File: src/rtl/word_serialize.sv
//==============================================================================
// Module      : word_serialize
// Description : Emits the characters of one packed word one per cycle, from a
//               start position up to the first zero char or the last slot.
// Revision    : 1.0 - initial release
//==============================================================================
`default_nettype none

module word_serialize #(
  parameter int CHAR_BITS    = 7,
  parameter int WORD_MAX_LEN = 8
) (
  input  logic                              CLK,
  input  logic                              rst,
  input  logic [WORD_MAX_LEN*CHAR_BITS-1:0] din,
  input  logic [$clog2(WORD_MAX_LEN)-1:0]   pos,
  input  logic                              wr_en,
  output logic                              full,
  output logic [CHAR_BITS-1:0]              dout,
  output logic                              last,
  input  logic                              rd_en,
  output logic                              empty,
  output logic                              word_empty
);

  localparam int              POS_W    = $clog2(WORD_MAX_LEN);
  localparam logic [POS_W-1:0] c_IDX_LAST = POS_W'(WORD_MAX_LEN - 1);

  typedef enum logic [0:0] {
    S_IDLE   = 1'b0,
    S_OUTPUT = 1'b1
  } state_t;

  state_t                          r_state;
  logic [WORD_MAX_LEN*CHAR_BITS-1:0] r_word;
  logic [POS_W-1:0]                r_idx;
  logic                            r_full;
  logic                            r_empty;
  logic                            r_word_empty;

  logic [CHAR_BITS-1:0] w_din_char  [WORD_MAX_LEN];
  logic [CHAR_BITS-1:0] w_word_char [WORD_MAX_LEN];
  logic [POS_W-1:0]     w_idx_inc;
  logic                 w_pos_oob;
  logic                 w_load_empty;
  logic                 w_last_sel;

  // Char 0 sits in the most significant CHAR_BITS of the packed word.
  for (genvar k = 0; k < WORD_MAX_LEN; k++) begin : g_unpack
    assign w_din_char[k]  = din[(WORD_MAX_LEN-k)*CHAR_BITS-1 -: CHAR_BITS];
    assign w_word_char[k] = r_word[(WORD_MAX_LEN-k)*CHAR_BITS-1 -: CHAR_BITS];
  end

  // A start position past the last slot is only representable when the
  // word length is not a power of two.
  if ((2 ** POS_W) > WORD_MAX_LEN) begin : g_pos_chk
    assign w_pos_oob = ({1'b0, pos} > {1'b0, c_IDX_LAST});
  end else begin : g_pos_full
    assign w_pos_oob = 1'b0;
  end

  assign w_load_empty = w_pos_oob || (w_din_char[pos] == '0);
  assign w_idx_inc    = r_idx + POS_W'(1);
  assign w_last_sel   = (r_idx == c_IDX_LAST) || (w_word_char[w_idx_inc] == '0);

  always_ff @(posedge CLK) begin
    if (rst) begin
      r_state      <= S_IDLE;
      r_word       <= '0;
      r_idx        <= '0;
      r_full       <= 1'b0;
      r_empty      <= 1'b1;
      r_word_empty <= 1'b0;
    end else begin
      r_word_empty <= 1'b0;
      case (r_state)
        S_IDLE: begin
          if (wr_en) begin
            r_word <= din;
            r_idx  <= w_pos_oob ? '0 : pos;
            if (w_load_empty) begin
              r_word_empty <= 1'b1;
            end else begin
              r_state <= S_OUTPUT;
              r_full  <= 1'b1;
              r_empty <= 1'b0;
            end
          end
        end
        S_OUTPUT: begin
          if (rd_en) begin
            if (w_last_sel) begin
              r_state <= S_IDLE;
              r_full  <= 1'b0;
              r_empty <= 1'b1;
            end else begin
              r_idx <= w_idx_inc;
            end
          end
        end
        default: begin
          r_state <= S_IDLE;
          r_full  <= 1'b0;
          r_empty <= 1'b1;
        end
      endcase
    end
  end

  assign full       = r_full;
  assign empty      = r_empty;
  assign word_empty = r_word_empty;
  assign dout       = (r_state == S_OUTPUT) ? w_word_char[r_idx] : '0;
  assign last       = (r_state == S_OUTPUT) && w_last_sel;

endmodule

`default_nettype wire
File: config.mk
export PLATFORM = ihp-sg13g2
export DESIGN_NAME = word_serialize
export DESIGN_NICKNAME = d
export VERILOG_FILES = /design/src/rtl/word_serialize.sv
export SDC_FILE = /design/constraint.sdc
export NUM_CORES = 1
export LEC_CHECK = 0
export BUFFER_PORTS_ARGS = -buffer_cell sg13g2_buf_1
export CAP_MARGIN = 20
export CORE_MARGIN = 22
export CORE_UTILIZATION = 60
export CTS_CLUSTER_SIZE = 5
export DETAILED_ROUTE_END_ITERATION = 12
export GPL_ROUTABILITY_DRIVEN = 0
export MAX_ROUTING_LAYER = Metal4
export PLACE_DENSITY = 0.95
export SLEW_MARGIN = 20
export SYNTH_ARGS = -nofsm -noshare
export SYNTH_HDL_FRONTEND = slang
export SYNTH_SLANG_ARGS = --single-unit
File: constraint.sdc
create_clock -name CLK -period 2.7 [get_ports CLK]
set_input_delay 0 -clock CLK [delete_from_list [all_inputs] [get_ports CLK]]
set_output_delay 0 -clock CLK [all_outputs]
set_load 0.01 [all_outputs]
==> load_flow_metrics.sql, run 1 <==
INSERT INTO impl_metrics (metric_group, metric, value, unit) VALUES
('timing', 'layout_min_cycle_time', '2.056', 'ns'),
('status', 'failed_checks', 'max-fanout violations', ''),
('timing', 'pins_over_their_fanout_limit', '1', ''),
('floorplan', 'die_w', '147.2', 'microns'),
('clock_tree', 'clock_path_buffers', '2', ''),
('yosys', 'post-synth-top-area-fraction', '0.4834', ''),
('setup_path', 'cp.buffers_inverters', '4', ''),
('timing', 'final.setup.tns', '0', 'ns'),
('setup_path', 'rr_worst_depth', '10', ''),
('pwr', 'power.clock.fraction', '0.297', ''),
('layout', 'antennaDiodeCount', '0', ''),
('setup_path', 'critical-path-top-delay-family', 'buffers and inverters', ''),
('placement', 'dp.final_hpwl', '11980', 'microns'),
('yosys', 'synth.largest_area_cell', 'sg13g2_dfrbpq_1', ''),
('clock_tree', 'insertion_delay', '0.34', 'ns'),
('floorplan', 'fp.coreArea', '10480', 'sq um'),
('timing', 'drv_slew', '0', ''),
('timing', 'setup_viol_count_final', '0', ''),
('drt', 'num_vias', '4355', ''),
('clock_tree', 'cts.reportedPaths.clkPinSlew', '0.03', 'ns'),
('setup_path', 'crit_type', 'flip-flop to flip-flop', ''),
('pwr', 'p_int', '1.953', 'mW'),
('setup_path', 'cp_slowest_stage_delay', '0.40', 'ns'),
('setup_path', 'crit_top_cell', 'sg13g2_buf_1', ''),
('floorplan', 'ios', '74', ''),
('setup_path', 'critical_path_source_type', 'flip-flop', ''),
('timing', 'max_slew.worst_pin.slew', '0.3983', 'ns'),
('run', 'max-cap-violations', '0', ''),
('setup_path', 'critPathRequiredTime', '2.92', 'ns'),
('timing', 'final.setup_skew', '0.007078', 'ns'),
('setup_path', 'critPathSlowestCell', 'sg13g2_dlygate4sd3_1', ''),
('layout', 'final_core_utilization', '0.8384', ''),
('pwr', 'leakage', '188.7', 'nW'),
('yosys', 'synth.avg_cell_area', '16.33', 'sq um'),
('setup_path', 'cp-end-kind', 'flip-flop', ''),
('pwr', 'seq_power_share', '0.557', ''),
('grt', 'number_of_global_route_vias_before_repair', '4168', ''),
('placement', 'placed_cells', '535', ''),
('timing', 'setup_repair_after_global_routing_missed_its_margin', 'no', ''),
('min_path', 'holdCritStartpoint', 'rst', ''),
('status', 'status', 'finished, violations left', ''),
('floorplan', 'chipHeight', '147.2', 'microns'),
('grt', 'grt_max_degree', '17', ''),
('timing', 'max_freq', '486.3', 'MHz'),
('setup_path', 'cp_data_arrival_time', '2.27', 'ns'),
('timing', 'final_worst_path_cycle_share', '0.7617', ''),
('pwr', 'p_sw', '512.7', 'uW'),
('layout', 'area_growth_syn_to_layout', '37.65', '%'),
('yosys', 'synth_warnings', '1', ''),
('floorplan', 'design.die.area', '21650', 'sq um'),
('pwr', 'power.switching_fraction', '0.2079', ''),
('setup_path', 'regToRegStartpoint', 'r_idx[1]', ''),
('pwr', 'vdd_ir_drop_max', '0.003775', 'V'),
('setup_path', 'r2r_slack', '0.64', 'ns'),
('pwr', 'share_comb_of_total_power', '0.146', ''),
('layout', 'fraction_of_layout_cells_with_a_size_suffix_above_1', '0.04221', ''),
('clock_tree', 'cts.repair_timing.setup_buffer_count', '0', ''),
('setup_path', 'timing.critical_path.cells', 'buf_1, buf_1, buf_1, nor2b_1, nand4_1, nand2_1, nor4_2, o21ai_1, a21oi_1, dlygate4sd3_1', ''),
('timing', 'worst_case_headroom_to_the_max_slew_limit', '0.8411', ''),
('yosys', 'ys_dominant_reg_cell', 'sg13g2_dfrbpq_1', ''),
('clock_tree', 'cts_root_buf', 'sg13g2_buf_4', ''),
('yosys', 'synth.lib_cells_used.distinct', '29', ''),
('yosys', 'syn-cell-area', '6385', 'sq um'),
('yosys', 'number_of_synthesized_register_bits', '63', ''),
('clock_tree', 'clkSinkCount', '63', ''),
('pwr', 'cellPowerDensity', '280.6', 'nW/um^2'),
('yosys', 'synth.top_cells.by_count', 'sg13g2_nand2_1, sg13g2_a21oi_1, sg13g2_dfrbpq_1, sg13g2_nor4_1, sg13g2_buf_1', ''),
('drt', 'drt-total-wl', '20930', 'microns'),
('floorplan', 'floorplan.rows', '27', ''),
('drt', 'drc', '0', ''),
('min_path', 'min_delay_worst_endpoint', 'r_word[53]', '');
worst register-to-register path, stage by stage, from the launching register on:
cell and delay (ns):
sg13g2_dfrbpq_1 0.25, sg13g2_buf_1 0.16, sg13g2_buf_1 0.19, sg13g2_buf_1 0.21
sg13g2_nor2b_1 0.17, sg13g2_nand4_1 0.18, sg13g2_nand2_1 0.09, sg13g2_nor4_2 0.06
sg13g2_o21ai_1 0.16, sg13g2_a21oi_1 0.07, sg13g2_dlygate4sd3_1 0.40
metrics by stage:
| step | cell area, sq um | setup WS (ns) | power (mW) | hold WS [ns] |
|---|---|---|---|---|
| after floorplan | 6835 | 1.709 | 1.559 | 0.1058 |
| after global placement | 7363 | 1.236 | 1.629 | 0.1802 |
| after detailed placement | 7363 | 1.131 | 1.643 | 0.1836 |
| after CTS | 8789 | 0.8149 | 2.406 | 0.003442 |
| after global routing | 8789 | 0.5689 | 2.521 | 0.03250 |
| final | 8789 | 0.6435 | 2.466 | 0.05729 |
timing repair:
item                      4_1_cts  5_1_grt
hold buffers                   63        0
hold endpoints to repair       61        0
resized for setup               0        0
cell type report:
| class | instances | area, sq um |
|---|---|---|
| clock buffer | 17 | 391.9 |
| clock inverter | 1 | 5.443 |
| fill | 297 | 1695 |
| inverter | 9 | 50.80 |
| multi-input combinational | 290 | 2970 |
| sequential | 63 | 3086 |
| tie | 63 | 457.2 |
| timing repair buffer | 173 | 1827 |
logic make-up after synthesis:
| family | after synthesis | share of synthesized area |
|---|---|---|
| compound gates | 83 | 0.1248 |
| buf+inv | 37 | 0.05030 |
| flops | 63 | 0.4834 |
| mux | 14 | 0.08355 |
| other cells | 1 | 0.001137 |
| simple gates | 193 | 0.2569 |
sequential cells by signal, summed over array words and instances, names as in the netlist:
signal,count
r_word,56
empty,1
full,1
r_idx,3
r_state,1
word_empty,1
worst max-delay path by stage:
stage / slack [ns] / startpoint / cells past startpoint / to
after floorplan: 1.71 / r_idx[1] / 6 / r_idx[1]
after global routing: 0.57 / r_idx[1] / 10 / r_state
final: 0.64 / r_idx[1] / 10 / r_state
after CTS: 0.81 / r_idx[1] / 10 / r_state
after global placement: 1.24 / r_idx[1] / 9 / r_idx[0]
after detailed placement: 1.13 / r_idx[1] / 9 / r_idx[0]
power groups by stage:
| stage | registers, mW | logic (mW) | clock network [mW] |
|---|---|---|---|
| floorplan | 1.37 | 0.194 | 0 |
| global placement | 1.38 | 0.253 | 0 |
| detailed placement | 1.38 | 0.265 | 0 |
| CTS | 1.37 | 0.328 | 0.710 |
| global route | 1.37 | 0.379 | 0.768 |
| finish | 1.37 | 0.360 | 0.733 |
cells in the final DEF (no fill, tap or decap), drive strengths merged:
cell type and instances:
buf 127, a221oi 4, or3 2, a21o 3
nor2b 3, a21oi 71, nor4 28, nor2 4
nand2b 9, nand3b 3, nor3 2, or2 1
nand4 6, dfrbpq 63, nand3 5, inv 10
o21ai 5, and2 1, nand2 129, dlygate4sd3 63
tiehi 63, mux4 14
metal layers:
layer   vias up  global-route usage  wire length, microns
Metal3      496              0.1745                  7938
Metal1     1832                   -                     -
Metal2     2027              0.3485                  9322
Metal5        -                   -                     0
Metal4        0             0.04686                  3666
Note: power is estimated with default switching activity, not from simulation.
==> run 2: changes to the inputs <==
CORE_UTILIZATION = 51   (was 60)
PLACE_DENSITY = 0.88   (was 0.95)
clock period = 1.7 ns   (was 2.7 ns; I/O delays follow)
==> load_flow_metrics.sql, run 2 (synthesis results as in run 1) <==
INSERT INTO impl_metrics (metric_group, metric, value, unit) VALUES
('layout', 'largest_register', 'r_word', ''),
('clock_tree', 'cts.repair_timing.setup_buffer_count', '0', ''),
('setup_path', 'critical-path-top-delay-family', 'buffers and inverters', ''),
('layout', 'antennaDiodeCount', '0', ''),
('clock_tree', 'insertion_delay', '0.34', 'ns'),
('layout', 'largest_reg_flops', '56', ''),
('grt', 'grt_remaining_overflow', '0', ''),
('timing', 'pins_over_their_fanout_limit', '1', ''),
('grt', 'grt_first_pass_wirelength', '28320', 'microns'),
('drt', 'drtAntennaViolNets', '0', ''),
('layout', 'final_nets', '685', ''),
('clock_tree', 'h_tree_levels', '4', ''),
('timing', 'setup_viol_count_final', '0', ''),
('floorplan', 'ios', '74', ''),
('floorplan', 'design.die.area', '24300', 'sq um'),
('placement', 'dp.final_hpwl', '12270', 'microns'),
('clock_tree', 'clock_path_buffers', '2', ''),
('drt', 'viasPerCell', '6.530', ''),
('grt', 'antenna_found_initial', '0', ''),
('grt', 'grt_util_all_layers', '0.1484', ''),
('floorplan', 'die_w', '155.9', 'microns'),
('floorplan', 'floorplan.rows', '29', ''),
('setup_path', 'timing.critical_path.cells', 'buf_1, buf_1, mux4_1, nand2b_1, a21oi_1, buf_1', ''),
('clock_tree', 'clkSinkCount', '63', ''),
('timing', 'finalHoldViolations', '0', ''),
('setup_path', 'critPathRequiredTime', '1.70', 'ns'),
('clock_tree', 'clock_tree_from_tritoncts', 'done', ''),
('setup_path', 'cp_slowest_stage_delay', '0.28', 'ns'),
('floorplan', 'initial_utilization', '0.5230', ''),
('floorplan', 'tap_cells', '0', ''),
('drt', 'pre_repair_dr_iteration_count', '5', ''),
('clock_tree', 'tritoncts.num_buffers', '17', ''),
('timing', 'max_slew.worst_pin.slew', '0.4231', 'ns'),
('timing', 'setup_repair_after_global_routing_missed_its_margin', 'no', ''),
('floorplan', 'fp.coreArea', '12210', 'sq um'),
('timing', 'max_freq', '631.2', 'MHz'),
('setup_path', 'cp-end-kind', 'output port', ''),
('drt', 'drt-total-wl', '18440', 'microns'),
('timing', 'worst_case_headroom_to_the_max_slew_limit', '0.8312', ''),
('setup_path', 'crit_type', 'flip-flop to output port', ''),
('layout', 'largest_registers', 'r_word x56, r_idx x3', ''),
('setup_path', 'cp_data_arrival_time', '1.58', 'ns'),
('run', 'max-cap-violations', '0', ''),
('timing', 'layout_min_cycle_time', '1.584', 'ns'),
('pwr', 'vdd_ir_drop_max', '0.004805', 'V'),
('status', 'status', 'finished, violations left', ''),
('placement', 'io_buffer_count', '73', ''),
('placement', 'placedInstanceArea', '7425', 'sq um'),
('layout', 'area_growth_syn_to_layout', '38.45', '%'),
('setup_path', 'critPathSlowestCell', 'sg13g2_mux4_1', ''),
('timing', 'final_worst_path_cycle_share', '0.9319', ''),
('min_path', 'hp-class', 'input port to flip-flop', ''),
('status', 'failed_checks', 'max-fanout violations', ''),
('drt', 'post_drt_wl_per_cell', '29.69', 'microns'),
('layout', 'num-fill-cells', '498', ''),
('pwr', 'leakage', '280.1', 'nW'),
('timing', 'drv_slew', '0', ''),
('floorplan', 'chipHeight', '155.9', 'microns'),
('setup_path', 'crit_top_cell', 'sg13g2_buf_1', ''),
('setup_path', 'path_max_fanout', '8', ''),
('timing', 'final.setup_skew', '0.004829', 'ns'),
('drt', 'drc', '0', ''),
('drt', 'drtIter0Drc', '438', ''),
('layout', 'layout.cells.most_common_list', 'sg13g2_nand2_1, sg13g2_buf_1, sg13g2_a21oi_1', ''),
('pwr', 'cellPowerDensity', '437.2', 'nW/um^2'),
('clock_tree', 'cts_root_buf', 'sg13g2_buf_4', ''),
('grt', 'number_of_global_route_vias_before_repair', '4062', ''),
('drt', 'num_vias', '4055', ''),
('layout', 'fraction_of_layout_cells_with_a_size_suffix_above_1', '0.04992', ''),
('setup_path', 'cp.buffers_inverters', '3', ''),
('timing', 'final.setup.tns', '0', 'ns'),
('layout', 'layout_commonest_cell', 'sg13g2_nand2_1', ''),
('layout', 'final_non_filler_cell_area', '8840', 'sq um'),
('grt', 'grt_max_degree', '17', ''),
('clock_tree', 'cts.reportedPaths.clkPinSlew', '0.03', 'ns'),
('setup_path', 'critical_path_source_type', 'flip-flop', '');
run 2: final cells by class:
cell class,count,area (sq um),area share
Clock buffer,17,391.9,0.04433
Timing Repair Buffer,178,1878,0.2124
Tie cell,63,457.2,0.05172
Multi-Input combinational cell,290,2970,0.3360
Inverter,9,50.80,0.005747
Sequential cell,63,3086,0.3491
Clock inverter,1,5.443,0.0006158
run 2: through the flow:
step                        util  power (mW)  instances  worst slack (ns)  hold WS (ns)
after detailed placement  0.6082       2.619        541            0.4402        0.1864
after floorplan                -       2.476        453            0.7085        0.1058
final                     0.7241       3.865        621            0.1158       0.06495
after global routing      0.7241       3.975        621           0.01483       0.07734
after CTS                 0.7237       3.821        621            0.1181       0.04455
after global placement    0.6082       2.600        541            0.5168        0.1809
run 2: path summary, 6_finish.rpt:
path	start	end	slack [ns]	cells after the start
max	r_idx[1]	dout[6]	0.12	6
min	rst	r_word[49]	0.06	3
max reg2reg	r_state	r_word[25]	0.19	8
min reg2reg	full	full	0.29	2
run 2: worst register-to-register path, delay by kind of cell, from the launching register on:
kind / cells / stage delay, ns
flops: 1 / 0.19
buf+inv: 5 / 0.96
compound gates: 1 / 0.08
simple gates: 2 / 0.15
run 2: layer usage:
metal,GRT usage,wire length (microns),part of all wire,up-vias
Metal1,-,-,-,1837
Metal2,0.2822,8787,0.48,1886
Metal3,0.1410,7124,0.39,332
Metal4,0.02409,2527,0.14,0
Metal5,-,0,0,-
run 2: power breakdown:
part	internal [mW]	total (mW)	switching, mW
Combinational	0.276	0.549	0.272
Clock	0.710	1.14	0.426
Sequential	2.12	2.18	0.0593
Total	3.11	3.86	0.758
run 2: what timing repair did:
action                                  CTS  global route
gates resized for setup                   0             3
hold buffers                             62             0
endpoints found under the setup margin    0             2
hold endpoints to repair                 61             0
==> run 3: changes to the inputs <==
ABC_AREA = 1   (was unset)
PLACE_DENSITY = 0.87   (was 0.88)
RECOVER_POWER = 25   (was unset)
==> load_flow_metrics.sql, run 3 <==
INSERT INTO impl_metrics (metric_group, metric, value, unit) VALUES
('layout', 'largest_registers', 'r_word x56, r_idx x3', ''),
('yosys', 'synth_simple_gate_area_frac', '0.2085', ''),
('grt', 'number_of_global_route_vias_before_repair', '3996', ''),
('floorplan', 'ios', '74', ''),
('setup_path', 'cp.buffers_inverters', '2', ''),
('timing', 'final_worst_path_cycle_share', '0.9369', ''),
('yosys', 'synth.lib_cells_used.distinct', '28', ''),
('floorplan', 'initial_utilization', '0.5172', ''),
('layout', 'final-seq-area', '3086', 'sq um'),
('grt', 'grt_max_degree', '17', ''),
('pwr', 'power.switching_fraction', '0.2222', ''),
('timing', 'final.setup_skew', '0.005888', 'ns'),
('layout', 'layoutNonFillerInstCount', '720', ''),
('clock_tree', 'cts.reportedPaths.clkPinSlew', '0.03', 'ns'),
('layout', 'final_nets', '784', ''),
('yosys', 'syn-cell-area', '6701', 'sq um'),
('timing', 'final.setup.tns', '0', 'ns'),
('clock_tree', 'insertion_delay', '0.34', 'ns'),
('placement', 'dp.final_hpwl', '12730', 'microns'),
('status', 'status', 'finished, violations left', ''),
('placement', 'placed_cells', '642', ''),
('yosys', 'post_synth_inst_count', '494', ''),
('yosys', 'most_frequent_cell_after_synthesis', 'sg13g2_a21oi_1', ''),
('drt', 'viasPerCell', '5.751', ''),
('clock_tree', 'clkSinkCount', '63', ''),
('setup_path', 'timing.critical_path.cells', 'buf_1, nand2_1, nor3_2, nand2_1, nand2_1, nand3_1, nand2_2, nand2_1, nand2_1, a21oi_1, dlygate4sd3_1', ''),
('timing', 'setup_viol_count_final', '0', ''),
('floorplan', 'die_w', '158.6', 'microns'),
('setup_path', 'critical_path_source_type', 'flip-flop', ''),
('pwr', 'power.clock.fraction', '0.279', ''),
('timing', 'hold_slack', '0.05330', 'ns'),
('setup_path', 'crit_type', 'flip-flop to flip-flop', ''),
('yosys', 'netlist_top_cells_area', 'sg13g2_dfrbpq_1, sg13g2_a21oi_1, sg13g2_o21ai_1, sg13g2_nor2_1, sg13g2_nand2_1', ''),
('yosys', 'dominant_combinational_cell_family_by_area_after_synthesis', 'compound AO/OA/AOI/OAI gates', ''),
('layout', 'area_growth_syn_to_layout', '35.53', '%'),
('setup_path', 'critPathSlowestCell', 'sg13g2_dlygate4sd3_1', ''),
('floorplan', 'design.die.area', '25160', 'sq um'),
('pwr', 'seq_power_share', '0.550', ''),
('timing', 'timing.final.ws_setup', '0.1072', 'ns'),
('yosys', 'compound_gate_fraction_of_synth_area', '0.2247', ''),
('status', 'failed_checks', 'max-fanout violations', ''),
('placement', 'io_buffer_count', '73', ''),
('pwr', 'p_int', '3.162', 'mW'),
('setup_path', 'cp_data_arrival_time', '1.81', 'ns'),
('pwr', 'cellPowerDensity', '447.8', 'nW/um^2'),
('layout', 'num-fill-cells', '586', ''),
('layout', 'largest_reg_flops', '56', ''),
('layout', 'final_core_utilization', '0.7010', ''),
('floorplan', 'chipHeight', '158.6', 'microns'),
('layout', 'multi_input_area', '2918', 'sq um'),
('drt', 'drtAntennaViolNets', '0', ''),
('layout', 'antennaDiodeCount', '0', ''),
('yosys', 'post_synthesis_sequential_area_ratio', '0.4606', ''),
('placement', 'placedInstanceArea', '7706', 'sq um'),
('clock_tree', 'tritoncts.num_buffers', '17', ''),
('floorplan', 'fp.coreArea', '12950', 'sq um'),
('floorplan', 'tap_cells', '0', ''),
('timing', 'pins_over_their_fanout_limit', '1', ''),
('yosys', 'post_synth_xor_area_fraction', '0.002166', ''),
('yosys', 'synth.avg_cell_area', '13.56', 'sq um'),
('grt', 'grt_remaining_overflow', '0', ''),
('drt', 'post_drt_wl_per_cell', '23.16', 'microns'),
('pwr', 'vdd_ir_drop_max', '0.004505', 'V'),
('drt', 'drtIter0Drc', '265', ''),
('timing', 'drv_slew', '0', ''),
('clock_tree', 'h_tree_levels', '4', ''),
('layout', 'layout.cells.most_common_list', 'sg13g2_buf_1, sg13g2_a21oi_1, sg13g2_o21ai_1', ''),
('drt', 'drt-total-wl', '16670', 'microns'),
('yosys', 'synth.largest_area_cell', 'sg13g2_dfrbpq_1', ''),
('clock_tree', 'clock_path_buffers', '2', ''),
('pwr', 'leakage', '310.4', 'nW'),
('drt', 'drc', '0', ''),
('pwr', 'p_sw', '903.4', 'uW'),
('grt', 'antenna_found_initial', '0', ''),
('yosys', 'number_of_synthesized_register_bits', '63', ''),
('yosys', 'ys_dominant_reg_cell', 'sg13g2_dfrbpq_1', ''),
('yosys', 'synth_warnings', '1', ''),
('min_path', 'whs_path_depth', '5', ''),
('timing', 'finalHoldViolations', '0', ''),
('pwr', 'finalPower', '4.066', 'mW'),
('timing', 'max_freq', '627.8', 'MHz'),
('setup_path', 'crit_cells', '11', ''),
('floorplan', 'floorplan.rows', '30', ''),
('setup_path', 'rr_worst_depth', '11', ''),
('setup_path', 'cp-end-kind', 'flip-flop', ''),
('yosys', 'synth.top_cells.by_count', 'sg13g2_a21oi_1, sg13g2_o21ai_1, sg13g2_inv_1, sg13g2_dfrbpq_1, sg13g2_nor2_1', ''),
('timing', 'setup_repair_after_global_routing_missed_its_margin', 'no', ''),
('clock_tree', 'cts_root_buf', 'sg13g2_buf_4', ''),
('setup_path', 'critical-path-top-delay-family', 'buffers and inverters', ''),
('layout', 'fraction_of_layout_cells_with_a_size_suffix_above_1', '0.05833', ''),
('run', 'max-cap-violations', '0', ''),
('pwr', 'share_comb_of_total_power', '0.170', ''),
('yosys', 'mux_contribution_to_synthesized_area', '0', ''),
('setup_path', 'r2r_slack', '0.11', 'ns'),
('setup_path', 'cp_slowest_stage_delay', '0.40', 'ns'),
('timing', 'layout_min_cycle_time', '1.593', 'ns'),
('layout', 'largest_register', 'r_word', ''),
('timing', 'max_slew.worst_pin.slew', '0.2331', 'ns'),
('placement', 'preCtsSetupSlack', '0.3820', 'ns'),
('layout', 'final_non_filler_cell_area', '9081', 'sq um'),
('setup_path', 'crit_top_cell', 'sg13g2_nand2_1', ''),
('grt', 'grt_util_all_layers', '0.1243', ''),
('grt', 'grt_first_pass_wirelength', '25730', 'microns'),
('drt', 'pre_repair_dr_iteration_count', '4', ''),
('layout', 'layout_commonest_cell', 'sg13g2_buf_1', ''),
('setup_path', 'path_max_fanout', '8', ''),
('yosys', 'post-synth-top-area-fraction', '0.4606', ''),
('drt', 'num_vias', '4141', ''),
('clock_tree', 'clock_tree_from_tritoncts', 'done', ''),
('min_path', 'hp-class', 'input port to flip-flop', ''),
('setup_path', 'critPathRequiredTime', '1.91', 'ns'),
('timing', 'worst_case_headroom_to_the_max_slew_limit', '0.9070', '');
[run 3: cell count changes in the layout (fill, tap and decap cells not counted), moves of 8 or more]
cell	before	now
sg13g2_nand3_1	5	24
sg13g2_inv_1	9	68
sg13g2_mux4_1	14	0
sg13g2_nor2_1	4	55
sg13g2_nor4_1	24	2
sg13g2_nand2_1	128	51
sg13g2_o21ai_1	5	71
sg13g2_a21oi_1	69	84
sg13g2_a22oi_1	0	8
sg13g2_nand2b_1	9	0
sg13g2_nand2_2	1	11
[run 3: worst paths after layout]
kind                              endpoint        from
worst max-delay path               r_state    r_idx[0]
worst min register to register  r_word[51]  r_word[51]
worst min-delay path            word_empty       wr_en
worst max register to register     r_state    r_idx[0]
[run 3: routing by layer]
layer   GRT usage  wire length, microns  share of wire
Metal5          -                     0              0
Metal4   0.005374                  1527          0.092
Metal3     0.1216                  6444           0.39
Metal2     0.2469                  8702           0.52
[run 3: what timing repair did]
action	in CTS	in global routing
hold buffers	60	0
endpoints found under the setup margin	0	6
hold endpoints to repair	60	0
setup buffers	0	0
resized for setup	0	1
[run 3: power groups by stage]
| stage | Sequential (mW) | Clock [mW] | Combinational, mW |
|---|---|---|---|
| after floorplan | 2.22 | 0 | 0.431 |
| after global placement | 2.25 | 0 | 0.556 |
| after detailed placement | 2.26 | 0 | 0.582 |
| after CTS | 2.24 | 1.15 | 0.670 |
| after global routing | 2.24 | 1.21 | 0.761 |
| final | 2.24 | 1.14 | 0.692 |
[run 3: area by class of cell]
type	count	share of cell area
Inverter	69	0.04296
Multi-Input combinational cell	331	0.3213
Tie cell	63	0.05035
Clock buffer	17	0.04316
Sequential cell	63	0.3399
Timing Repair Buffer	176	0.2018
Clock inverter	1	0.0005994
[run 3: tightest hold or removal path, delay by kind of cell]
family,cells,cell delay [ns]
AND/OR/NAND/NOR,2,0.17
buffers and inverters,2,0.14
AO/OA/AOI/OAI,1,0.04
[run 3: cell families (layout without fill, tap and decap cells)]
logic type	count (synthesis)	after routing
buffers and inverters	99	263
AO/OA/AOI/OAI	164	164
XOR/XNOR	1	1
AND/OR/NAND/NOR	166	166
flip-flops	63	63
other	1	63
